==> src/rtl/freq_meter.sv <==
// Frequency meter: counts rising edges of an asynchronous square wave over a
// fixed gate window of GATE_CYCLES clk cycles and reports the count as freq.
// Consecutive windows run back to back while en stays high.
module freq_meter #(
    parameter int unsigned GATE_CYCLES = 100_000_000,
    parameter int unsigned CNT_W       = 20
) (
    input  logic             clk,
    input  logic             rst,
    input  logic             en,
    input  logic             sig_in,
    output logic [CNT_W-1:0] freq,
    output logic             valid,
    output logic             ovf,
    output logic             busy
);

    localparam int unsigned      TMR_W    = $clog2(GATE_CYCLES);
    localparam logic [TMR_W-1:0] TMR_LAST = TMR_W'(GATE_CYCLES - 1);
    localparam logic [CNT_W-1:0] CNT_MAX  = '1;

    typedef enum logic [1:0] {
        S_IDLE,
        S_ARM,
        S_GATE
    } state_t;

    state_t           r_state;
    logic             r_arm;
    logic [TMR_W-1:0] r_timer;
    logic [CNT_W-1:0] r_cnt;
    logic             r_sat;
    logic [CNT_W-1:0] r_freq;
    logic             r_ovf;
    logic             r_valid;
    logic             r_busy;

    logic             r_s1;
    logic             r_s2;
    logic             r_s3;

    logic             w_edge;
    logic             w_cnt_full;
    logic             w_last;
    logic [CNT_W-1:0] w_cnt_next;
    logic             w_sat_next;

    // Two-flop synchronizer plus history flop for rising-edge detection
    always_ff @(posedge clk) begin
        if (rst) begin
            r_s1 <= 1'b0;
            r_s2 <= 1'b0;
            r_s3 <= 1'b0;
        end else begin
            r_s1 <= sig_in;
            r_s2 <= r_s1;
            r_s3 <= r_s2;
        end
    end

    // Edge pulse and saturating next-count; sat marks an edge lost at full scale
    always_comb begin
        w_edge     = r_s2 & ~r_s3;
        w_cnt_full = (r_cnt == CNT_MAX);
        w_last     = (r_timer == TMR_LAST);
        w_cnt_next = r_cnt;
        if (w_edge && !w_cnt_full) begin
            w_cnt_next = r_cnt + CNT_W'(1);
        end
        w_sat_next = r_sat | (w_edge & w_cnt_full);
    end

    // Control FSM: arm, gate, latch result; the closing cycle's edge is folded
    // into the latched value so a restarted window begins from a clean zero
    always_ff @(posedge clk) begin
        if (rst) begin
            r_state <= S_IDLE;
            r_arm   <= 1'b0;
            r_timer <= '0;
            r_cnt   <= '0;
            r_sat   <= 1'b0;
            r_freq  <= '0;
            r_ovf   <= 1'b0;
            r_valid <= 1'b0;
            r_busy  <= 1'b0;
        end else begin
            r_valid <= 1'b0;
            case (r_state)
                S_IDLE: begin
                    r_timer <= '0;
                    r_cnt   <= '0;
                    r_sat   <= 1'b0;
                    r_arm   <= 1'b0;
                    if (en) begin
                        r_state <= S_ARM;
                        r_busy  <= 1'b1;
                    end
                end
                S_ARM: begin
                    r_timer <= '0;
                    r_cnt   <= '0;
                    r_sat   <= 1'b0;
                    if (!en) begin
                        r_state <= S_IDLE;
                        r_busy  <= 1'b0;
                        r_arm   <= 1'b0;
                    end else if (r_arm) begin
                        r_state <= S_GATE;
                        r_arm   <= 1'b0;
                    end else begin
                        r_arm <= 1'b1;
                    end
                end
                S_GATE: begin
                    if (w_last) begin
                        r_freq  <= w_cnt_next;
                        r_ovf   <= w_sat_next;
                        r_valid <= 1'b1;
                        r_timer <= '0;
                        r_cnt   <= '0;
                        r_sat   <= 1'b0;
                        if (!en) begin
                            r_state <= S_IDLE;
                            r_busy  <= 1'b0;
                        end
                    end else if (!en) begin
                        r_state <= S_IDLE;
                        r_busy  <= 1'b0;
                        r_timer <= '0;
                        r_cnt   <= '0;
                        r_sat   <= 1'b0;
                    end else begin
                        r_timer <= r_timer + TMR_W'(1);
                        r_cnt   <= w_cnt_next;
                        r_sat   <= w_sat_next;
                    end
                end
                default: begin
                    r_state <= S_IDLE;
                    r_busy  <= 1'b0;
                end
            endcase
        end
    end

    assign freq  = r_freq;
    assign valid = r_valid;
    assign ovf   = r_ovf;
    assign busy  = r_busy;

endmodule

==> config.mk <==
export PLATFORM = ihp-sg13g2
export DESIGN_NAME = freq_meter
export DESIGN_NICKNAME = d
export VERILOG_FILES = /design/src/rtl/freq_meter.sv
export SDC_FILE = /design/constraint.sdc
export NUM_CORES = 1
export LEC_CHECK = 0
export BUFFER_PORTS_ARGS = -buffer_cell sg13g2_buf_2
export CORE_ASPECT_RATIO = 1.1
export CORE_MARGIN = 22
export CORE_UTILIZATION = 55
export DETAILED_ROUTE_END_ITERATION = 6
export GPL_ROUTABILITY_DRIVEN = 0
export PLACE_DENSITY = 0.82
export SLEW_MARGIN = 20
export SYNTH_ARGS = -nofsm -noshare
export SYNTH_HDL_FRONTEND = slang
export SYNTH_SLANG_ARGS = --single-unit
==> constraint.sdc <==
create_clock -name clk -period 1.44 [get_ports clk]
set_clock_uncertainty 0.1 [all_clocks]
set_input_delay 0.072 -clock clk [delete_from_list [all_inputs] [get_ports clk]]
set_output_delay 0.072 -clock clk [all_outputs]
set_load 0.01 [all_outputs]
## After elaboration in Yosys (flattened, before gate mapping)

Cells that the tools add are included.

- Equal/unequal tests: 8
- Add/subtract/negate cells: 2
- Reduce and logical (&&, ||, !) cells: 11
- Bitwise gates (word level): 5
- Mux-type cells: 22

Operators by type and width:

| operator | count |
|---|---|
| 20-bit 2-to-1 mux | 3 |
| 27-bit 2-to-1 mux | 2 |
| 27-bit one-hot mux with 2 select lines | 1 |
| 20-bit one-hot mux with 2 select lines | 1 |
| 27-bit by 1-bit adder with 27-bit output, second input constant | 1 |
| 27-bit equality test, second input constant | 1 |
| 20-bit by 1-bit adder with 20-bit output, second input constant | 1 |
| 20-bit equality test, second input constant | 1 |
| 2-bit 2-to-1 mux | 4 |
| 1-bit 2-to-1 mux | 7 |
| 2-bit != test, second input constant | 3 |
| 1-bit one-hot mux with 2 select lines | 3 |
| 2-bit one-hot mux with 3 select lines | 1 |
| 2-bit OR reduction | 3 |
| 2-bit AND reduction | 2 |
| 2-bit nonzero test | 2 |
| 3-bit != test, second input constant | 1 |
| 3-bit AND reduction | 1 |
| 1-bit bitwise AND | 2 |
| 2-bit by 1-bit equality test with 1-bit output, second input constant | 1 |
| 2-bit equality test, second input constant | 1 |
| 2-bit zero test | 1 |
| 1-bit inverter | 2 |
| 1-bit logical AND | 1 |
| 2 further kinds | 2 |

- Input bits: 4
- Bits in registers: 77
- Output and inout port bits: 23
- Logic and storage cells: 60

## Longest topological paths before layout

Gate-level depths: netlist of the first run.

- Word-level depth: 7
- Gate-level depth with buffers: 8
- Mapped depth without buffers: 5

## Worst setup path before layout of the first run

Ideal clock, no wire load.

- Kind: register to register
- Start: register r_cnt[3]
- End: register r_cnt[16]
- Period minus slack after synthesis: 1,387 ps
- Data required time: 1,213 ps
- Stages on the path, launching flop included: 9
- Library setup time: 127 ps
- Data arrival time: 1,160 ps
- Slack: 53 ps
- Path buffers: 3
- Cell sequence: dfrbpq_1 > buf_16 > nand4_1 > buf_4 > nor4_2 > buf_8 > nand4_1 > nand3b_1 > a22oi_1

- Word-level cells in the longest chain between the ends: 7
- Elaborated cells between the ends (all ways): 8
- Those cells by class: 1 x add/sub; 1 x eq/ne; 4 x mux; 2 x reduce/logical

Ends and longest elaborated chain:

| item | RTL line | RTL |
|---|---|---|
| start, declared | 31 | `logic [CNT_W-1:0] r_cnt;` |
| start signal, assigned | 134 | `r_cnt <= w_cnt_next;` |
| parallel branches: the longest is 3 deep, another holds 20-bit by 1-bit adder with 20-bit output | n/a |  |
| 20-bit 2-to-1 mux (*) | 67 | `if (w_edge && !w_cnt_full) begin` |
| 20-bit 2-to-1 mux (*) | 126 | `end else if (!en) begin` |
| 20-bit 2-to-1 mux (*) | 115 | `if (w_last) begin` |
| 20-bit one-hot mux with 2 select lines (*) | 88 | `case (r_state)` |

Every way passes the cells marked *.
A chain may end at the register's enable or synchronous reset.

## Worst setup path in the final report of the first run

- Start: register r_cnt[2]
- End: register r_cnt[10]

Same word-level chain as after synthesis.

==> flow_metrics.tcl, run 1 <==
set metrics [dict create \
    r2r-end "r_cnt[10]" \
    yosysUniqueCellTypes 37 \
    slowest_delay_ps 220 \
    root_buffer "buf_4" \
    io_buffers 26 \
    routedWlPerCell_um 22.36 \
    hp-class "flip-flop to flip-flop" \
    path_cells "nand4_1 > buf_1 > buf_1 > or3_1 > nor4_1 > nand3_1 > nand3_1" \
    start_util_pct 56.81 \
    drive_gt1_share_pct 14.29 \
    worst_setup_path_start_kind "flip-flop" \
    placementRows 33 \
    setup_violations 0 \
    crit_type "flip-flop to flip-flop" \
    pwr-share-comb_pct 2.5 \
    rsz0062_at_grt "yes" \
    synth_flop_cell "dfrbpq_1" \
    n_antenna_cell 0 \
    drv_slew 0 \
    switching_share_pct 14.51 \
    grt_pass1_wl_um 25280 \
    arrival_ps 1550 \
    worstHoldEndpoint "r_s2" \
    powerDensity_nw_per_um2 444.5 \
    violations "fanout limit" \
    critPathSlowestCell "or3_1" \
    synth_area_per_cell_sq_um 15.47 \
    post-route-util_pct 69.22 \
    routed_via_density 6.215 \
    startpoint "r_cnt[2]" \
    wirelength_um 16120 \
    hp-start "r_s1" \
    die_x_um 160.6 \
    hpwl_um 11990 \
    stdcell_count 721 \
    clock.fmax_mhz 695.8 \
    clk_pin_slew_worst_paths_ps 30 \
    synth-seq-cells 77 \
    leakage_nw 329.5 \
    worstSetupEndpointType "flip-flop" \
    htreeDepth 4 \
    status "finished with violations" \
    final-hold-violation-count 0 \
    setup_tns_ps 0 \
    p_int_mw 3.811 \
    maxCapViolations 0 \
    min_path_cells 1 \
    finalCritPeriodShare_pct 99.80 \
    clkSinkCount 77 \
    grt_overflow 0 \
    pwr-share-clk_pct 31.4 \
    drt_iter0_drc 446 \
    numCtsBuffers 17 \
    clock_latency_ps 340 \
    yosysWarnings 1 \
    cts_tree "done" \
    final_common_cell "tiehi" \
    first_pass_iters 5 \
    nNetsFinal 724 \
    worst-r2r-setup-slack_ps 3 \
    die_height_um 172.3 \
    drc 0 \
    ant_nets 0 \
    p_sw_mw 0.6468 \
    taps 0 \
    pwr-share-seq_pct 66.1 \
    synthesis.area_sq_um 8232 \
    clockBufferDepth 2 \
    reg2reg_depth 7 \
    synth_cells 532 \
    r2r_start "r_cnt[2]" \
    finalPower_mw 4.458 \
    fin_crit_ps 1437 \
    synth-seq-area-share_pct 45.83 \
    final_cell_area_sq_um 10030 \
    top_level_ports 27 \
    grt_max_degree 17 \
    area_growth_syn_to_layout_pct 21.84 \
    peakVddDrop_uv 10480 \
    drv_fanout 1 \
    core_sq_um 14490 \
    place_area_sq_um 9259 \
    grt_usage_pct 7.850 \
    required_ps 1550 \
    final_cell_mix "tiehi (77), dfrbpq_1 (75), buf_1 (73), nand3_1 (67), buf_2 (54)" \
    max-slew-margin-rel_pct 88.19 \
    dp_cells 681 \
    tightest_slew_ps 296.1 \
    via_count 4481 \
    grt_pass1_vias 4173 \
    path_max_fanout 5 \
    die-area_sq_um 27680 \
    antenna_found_initial 0 \
]
## critical path, delay by kind of cell, from the launching register on
| family | cells | cell delay [ps] |
|---|---|---|
| buffers and inverters | 2 | 240 |
| AND/OR/NAND/NOR | 5 | 770 |
| flip-flops | 1 | 200 |
## power by group through the flow
stage | sequential (mW) | clock [mW] | combinational (mW)
after floorplan | 2.97 | 0 | 0.0788
after global placement | 2.98 | 0 | 0.0955
after detailed placement | 2.98 | 0 | 0.0995
after CTS | 2.95 | 1.43 | 0.105
final | 2.95 | 1.40 | 0.112
after global routing | 2.95 | 1.52 | 0.128
## routing by layer
metal / vias up / routed length, um / global-route usage, %
Metal1: 2243 / - / -
Metal2: 1963 / 8363 / 22.04
Metal3: 270 / 6024 / 10.43
Metal4: 5 / 1718 / 0.6446
Metal5: - / 11 / 0
## how the worst max path moves through the flow
stage / endpoint / slack (ps) / cells after the start
6_report: r_cnt[10] / 3 / 7
5_1_grt: r_timer[18] / -80 / 8
4_1_cts: r_cnt[16] / 10 / 6
3_5_place_dp: r_cnt[16] / -70 / 6
3_3_place_gp: freq[19] / 20 / 7
2_1_floorplan: r_cnt[16] / 50 / 8
## cells by family (layout without fill, tap and decap cells)
| kind of cell | Yosys count | in the layout | share of synthesized area [%] |
|---|---|---|---|
| and+or+nand+nor | 260 | 260 | 29.98 |
| muxes | 1 | 1 | 0.2204 |
| buffers and inverters | 76 | 189 | 8.553 |
| AOI/OAI and AO/OA | 90 | 90 | 10.57 |
| xor gates and xnor gates | 27 | 27 | 4.761 |
| DFF | 77 | 77 | 45.83 |
| other | 1 | 77 | 0.08817 |
## cell usage after synthesis (13+ instances only)
cell type	instances	area, sq um
a21oi_1	35	317.5
xnor2_1	16	232.2
nor2_1	45	326.6
buf_2	13	117.9
dfrbpq_1	77	3772
nand3_1	67	607.8
buf_1	17	123.4
inv_1	30	163.3
a22oi_1	20	217.0
nand2b_1	14	127.0
nand4_1	31	337.5
nand2_1	30	217.7
o21ai_1	31	281.2
## metrics by stage
step | setup WS, ps | hold slack [ps]
final | 2.814 | 158.9
after global routing | -76.46 | 132.8
after CTS | 12.18 | 153.2
after detailed placement | -69.04 | 128.4
after global placement | 17.49 | 125.1
after floorplan | 53.15 | 53.71
## repair_timing
item | 4_1_cts | 5_1_grt
hold buffers | 3 | 0
cloned | 0 | 0
pin swaps | 5 | 25
setup endpoints to repair | 25 | 57
resized for setup | 4 | 30
setup buffers | 3 | 14
hold endpoints to repair | 9 | 0
## final cells by class
type / instances / area, sq um
flip-flops and latches: 77 / 3776
repair buffers: 139 / 1285
clock buffers: 17 / 391.9
tie cells: 77 / 558.8
clock inverters: 3 / 16.33
inverters: 30 / 163.3
multi-input cells: 378 / 3839
fillers: 708 / 4460
## sequential cells by signal, indices dropped and copies added (netlist names)
name	count
r_s2	1
busy	1
r_state	2
r_sat	1
freq	20
r_timer	27
ovf	1
valid	1
r_s3	1
r_arm	1
r_s1	1
r_cnt	20
Note: power is estimated with default switching activity, not from simulation.
==> inputs of run 2 (changes only) <==
- RECOVER_POWER: not set -> 50
==> flow_metrics.tcl, run 2 (same netlist as run 1, synthesis figures left out) <==
set metrics [dict create \
    status "finished with violations" \
    violations "fanout limit, setup timing" \
    hp-start "r_s1" \
    clock_latency_ps 340 \
    core_sq_um 14490 \
    stdcell_count 721 \
    place_area_sq_um 9259 \
    die_height_um 172.3 \
    hpwl_um 11990 \
    metal4WireLength_um 1546 \
    required_ps 1520 \
    drc 0 \
    regMostFlops "r_timer" \
    die-area_sq_um 27680 \
    taps 0 \
    metal2Wirelength_um 8504 \
    clock.fmax_mhz 689.7 \
    final_cell_mix "buf_1 (96), tiehi (77), dfrbpq_1 (75), nand3_1 (67), nor2_1 (44)" \
    worst-r2r-setup-slack_ps -10 \
    final_cell_area_sq_um 9988 \
    worstSetupEndpointType "flip-flop" \
    drv_fanout 1 \
    final_common_cell "buf_1" \
    wl_metal3_um 6053 \
    root_buffer "buf_4" \
    finalCritPeriodShare_pct 100.7 \
    grt_pass1_vias 4173 \
    cp_num_buf_inv 2 \
    drt_iter0_drc 410 \
    grt_pass1_wl_um 25280 \
    arrival_ps 1530 \
    min_path_cells 1 \
    grt_max_degree 17 \
    via_count 4461 \
    wirelength_um 16110 \
    timing.final.ws_setup_ps -9.920 \
    htreeDepth 4 \
    dp_cells 681 \
    leakage_nw 328.3 \
    ant_nets 0 \
    rsz0062_at_grt "yes" \
    numCtsBuffers 17 \
    maxCapViolations 0 \
    path_max_fanout 8 \
    critPathSlowestCell "nor3_2" \
    routed_via_density 6.187 \
    setup_violations 1 \
    antenna_found_initial 0 \
    largest_reg_flops 27 \
    hp-class "flip-flop to flip-flop" \
    max-slew-margin-rel_pct 88.01 \
    clockBufferDepth 2 \
    grt_usage_pct 7.850 \
    drv_slew 0 \
    nNetsFinal 724 \
    powerDensity_nw_per_um2 446.3 \
    drive_gt1_share_pct 11.10 \
    worstHoldEndpoint "r_s2" \
    r2r_start "r_s2" \
    clk_pin_slew_worst_paths_ps 30 \
    crit_type "flip-flop to flip-flop" \
    worst_setup_path_start_kind "flip-flop" \
    io_buffers 26 \
    cts_tree "done" \
    die_x_um 160.6 \
    top_level_ports 27 \
    clkSinkCount 77 \
    grt_overflow 0 \
    tightest_slew_ps 300.7 \
    cp.depth 6 \
    r2r-end "r_cnt[4]" \
    peakVddDrop_uv 10410 \
    final-hold-violation-count 0 \
    start_util_pct 56.81 \
    first_pass_iters 5 \
    path_cells "nand3b_1 > buf_4 > buf_1 > nor3_2 > nand4_1 > a221oi_1" \
    path_delay_family "simple AND/OR/NAND/NOR gates" \
    area_growth_syn_to_layout_pct 21.34 \
    routedWlPerCell_um 22.34 \
    n_antenna_cell 0 \
    fin_crit_ps 1450 \
    slowest_delay_ps 220 \
    placementRows 33 \
    reg2reg_depth 6 \
]
[run 2: cell count changes in the layout (fill, tap and decap cells not counted)]
cell,change
buf_2,-23
buf_1,+23
[run 2: worst max-delay path by stage]
stage             endpoint  slack [ps]        start
2_1_floorplan    r_cnt[16]          50     r_cnt[3]
3_3_place_gp      freq[19]          20  r_timer[21]
3_5_place_dp     r_cnt[16]         -70     r_cnt[0]
4_1_cts          r_cnt[16]          10     r_cnt[2]
5_1_grt        r_timer[18]         -80   r_timer[3]
6_report          r_cnt[4]         -10         r_s2
[run 2: report_power, final]
part	switching [mW]	total (mW)	internal, mW
combinational	0.0752	0.112	0.0366
clock	0.555	1.40	0.843
sequential	0.0168	2.95	2.93
total	0.647	4.46	3.81
[run 2: worst register-to-register path, stage by stage, from the launching register on]
cell      delay (ps)
dfrbpq_1         200
nand3b_1         100
buf_4            100
buf_1            180
nor3_2           220
nand4_1          200
a221oi_1         190
[run 2: what timing repair did]
item,4_1_cts,5_1_grt
hold endpoints to repair,9,0
setup endpoints to repair,25,57
cloned,0,0
pin swaps,5,25
hold buffers,3,0
gates resized for setup,4,30
setup buffers,3,14
[run 2: stage by stage]
step	setup TNS [ps]	hold slack (ps)	setup slack, ps	total power, mW	utilization, %
CTS	0	153.2	12.18	4.477	67.43
floorplan	0	53.71	53.15	3.052	-
detailed placement	-365.1	128.4	-69.04	3.076	63.90
global placement	0	125.1	17.49	3.071	63.90
global route	-1547	132.8	-76.46	4.596	68.93
finish	-9.920	158.7	-9.920	4.458	68.93
[run 2: metal layers]
metal	vias up	share of wire [%]	global-route usage, %
Metal5	-	0	0
Metal4	2	9.6	0.6446
Metal3	253	38	10.43
Metal2	1964	53	22.04
Metal1	2242	-	-
[run 2: area by class of cell]
class | instances | area [sq um]
repair buffers | 139 | 1243
multi-input cells | 378 | 3839
clock inverters | 3 | 16.33
inverters | 30 | 163.3
fillers | 726 | 4502
flip-flops and latches | 77 | 3776
tie cells | 77 | 558.8
clock buffers | 17 | 391.9
==> inputs of run 3 (changes only) <==
--- a/constraint.sdc
+++ b/constraint.sdc
@@ -4,2 +4,2 @@
 set_output_delay 0.072 -clock clk [all_outputs]
-set_load 0.01 [all_outputs]
+set_load 0.1 [all_outputs]
==> flow_metrics.tcl, run 3 (same netlist as run 1, synthesis figures left out) <==
set metrics [dict create \
    timing.final.ws_setup_ps -5.463 \
    finalPower_mw 4.464 \
    pwr-share-seq_pct 66.0 \
    dp_cells 681 \
    drv_slew 0 \
    crit_type "flip-flop to flip-flop" \
    cts_tree "done" \
    powerDensity_nw_per_um2 446.8 \
    first_pass_iters 6 \
    grt_usage_pct 7.850 \
    ant_nets 0 \
    maxCapViolations 0 \
    finalCritPeriodShare_pct 100.4 \
    numCtsBuffers 17 \
    required_ps 1520 \
    routed_via_density 6.200 \
    clk_pin_slew_worst_paths_ps 30 \
    reg2reg_depth 6 \
    fin_crit_ps 1445 \
    top_level_ports 27 \
    worstHoldEndpoint "r_s2" \
    worst-r2r-setup-slack_ps -5 \
    grt_overflow 0 \
    metal4WireLength_um 1639 \
    place_worst_setup_slack_ps -69.04 \
    root_buffer "buf_4" \
    grt_max_degree 17 \
    pwr-share-comb_pct 2.7 \
    clockBufferDepth 2 \
    start_util_pct 56.81 \
    max-slew-margin-rel_pct 82.73 \
    final_common_cell "buf_1" \
    nNetsFinal 724 \
    final-hold-violation-count 0 \
    status "finished with violations" \
    metal2Wirelength_um 8431 \
    final_cell_mix "buf_1 (94), tiehi (77), dfrbpq_1 (75), nand3_1 (67), nor2_1 (44)" \
    r2r_start "r_s2" \
    antenna_found_initial 0 \
    grt_pass1_vias 4173 \
    core_sq_um 14490 \
    area_growth_syn_to_layout_pct 21.38 \
    hp-class "flip-flop to flip-flop" \
    htreeDepth 4 \
    min_path_cells 1 \
    die_x_um 160.6 \
    via_count 4470 \
    drc 0 \
    rsz0062_at_grt "yes" \
    peakVddDrop_uv 10410 \
    p_sw_mw 0.6530 \
    taps 0 \
    place_area_sq_um 9259 \
    tightest_slew_ps 433.1 \
    drv_fanout 1 \
    grt_pass1_wl_um 25280 \
    n_antenna_cell 0 \
    die-area_sq_um 27680 \
    fillers 724 \
    clock_latency_ps 340 \
    die_height_um 172.3 \
    hpwl_um 11990 \
    r2r-end "r_cnt[4]" \
    switching_share_pct 14.63 \
    wirelength_um 16110 \
    regMostFlops "r_timer" \
    clkSinkCount 77 \
    drive_gt1_share_pct 11.37 \
    drt_iter0_drc 446 \
    hp-start "r_s1" \
    routedWlPerCell_um 22.35 \
    whs_ps 159.0 \
    worstSetupEndpointType "flip-flop" \
    largest_reg_flops 27 \
    setup_violations 1 \
    arrival_ps 1530 \
    io_buffers 26 \
    path_max_fanout 8 \
    wl_metal3_um 6022 \
    placementRows 33 \
    leakage_nw 328.4 \
    p_int_mw 3.811 \
    violations "fanout limit, setup timing" \
    pwr-share-clk_pct 31.3 \
    worst_setup_path_start_kind "flip-flop" \
    final_cell_area_sq_um 9992 \
    clock.fmax_mhz 691.8 \
    stdcell_count 721 \
]
==> run 3: cell types whose count changed in the layout (fill, tap and decap cells not counted) <==
cell   previous run  this run
buf_1            96        94
buf_2            31        33
==> run 3: power by group through the flow <==
stage / logic [mW] / registers [mW] / clock network [mW]
finish: 0.119 / 2.95 / 1.40
global route: 0.134 / 2.95 / 1.52
CTS: 0.112 / 2.95 / 1.43
detailed placement: 0.106 / 2.98 / 0
global placement: 0.102 / 2.98 / 0
floorplan: 0.0789 / 2.98 / 0
==> run 3: repair_timing <==
| action | 4_1_cts | 5_1_grt |
|---|---|---|
| pin swaps | 5 | 25 |
| setup buffers | 3 | 14 |
| endpoints found under the setup margin | 25 | 57 |
| hold buffers | 3 | 0 |
| gates resized for setup | 4 | 30 |
| hold endpoints to repair | 9 | 0 |
==> run 3: worst max-delay path by stage <==
stage / slack [ps] / depth (start not counted) / from / end
finish: -5 / 6 / r_s2 / r_cnt[4]
global route: -80 / 8 / r_timer[3] / r_timer[18]
CTS: 10 / 6 / r_cnt[2] / r_cnt[16]
detailed placement: -70 / 6 / r_cnt[0] / r_cnt[16]
global placement: 20 / 7 / r_timer[21] / freq[19]
floorplan: 50 / 8 / r_cnt[3] / r_cnt[16]
==> run 3: metrics by stage <==
step	util [%]	setup TNS, ps
global route	68.96	-1547
floorplan	-	0
detailed placement	63.90	-365.1
finish	68.96	-5.463
global placement	63.90	0
CTS	67.43	0
==> run 3: critical path: stages, from the launching register on <==
cell      delay (ps)
dfrbpq_1         200
nand3b_1         100
buf_4            110
buf_1            180
nor3_2           230
nand4_1          200
a221oi_1         190
==> run 3: layer usage <==
metal	global-route usage (%)	vias up	share of wire, %
Metal5	0	-	0.13
Metal4	0.6446	5	10
Metal3	10.43	271	37
Metal2	22.04	1954	52
Metal1	-	2240	-
==> run 3: layout make-up <==
cell class	count	area [sq um]	share of cell area [%]
repair buffers	139	1246	12.48
multi-input cells	378	3839	38.42
flip-flops and latches	77	3776	37.79
tie cells	77	558.8	5.593
inverters	30	163.3	1.634
clock buffers	17	391.9	3.922
clock inverters	3	16.33	0.1634
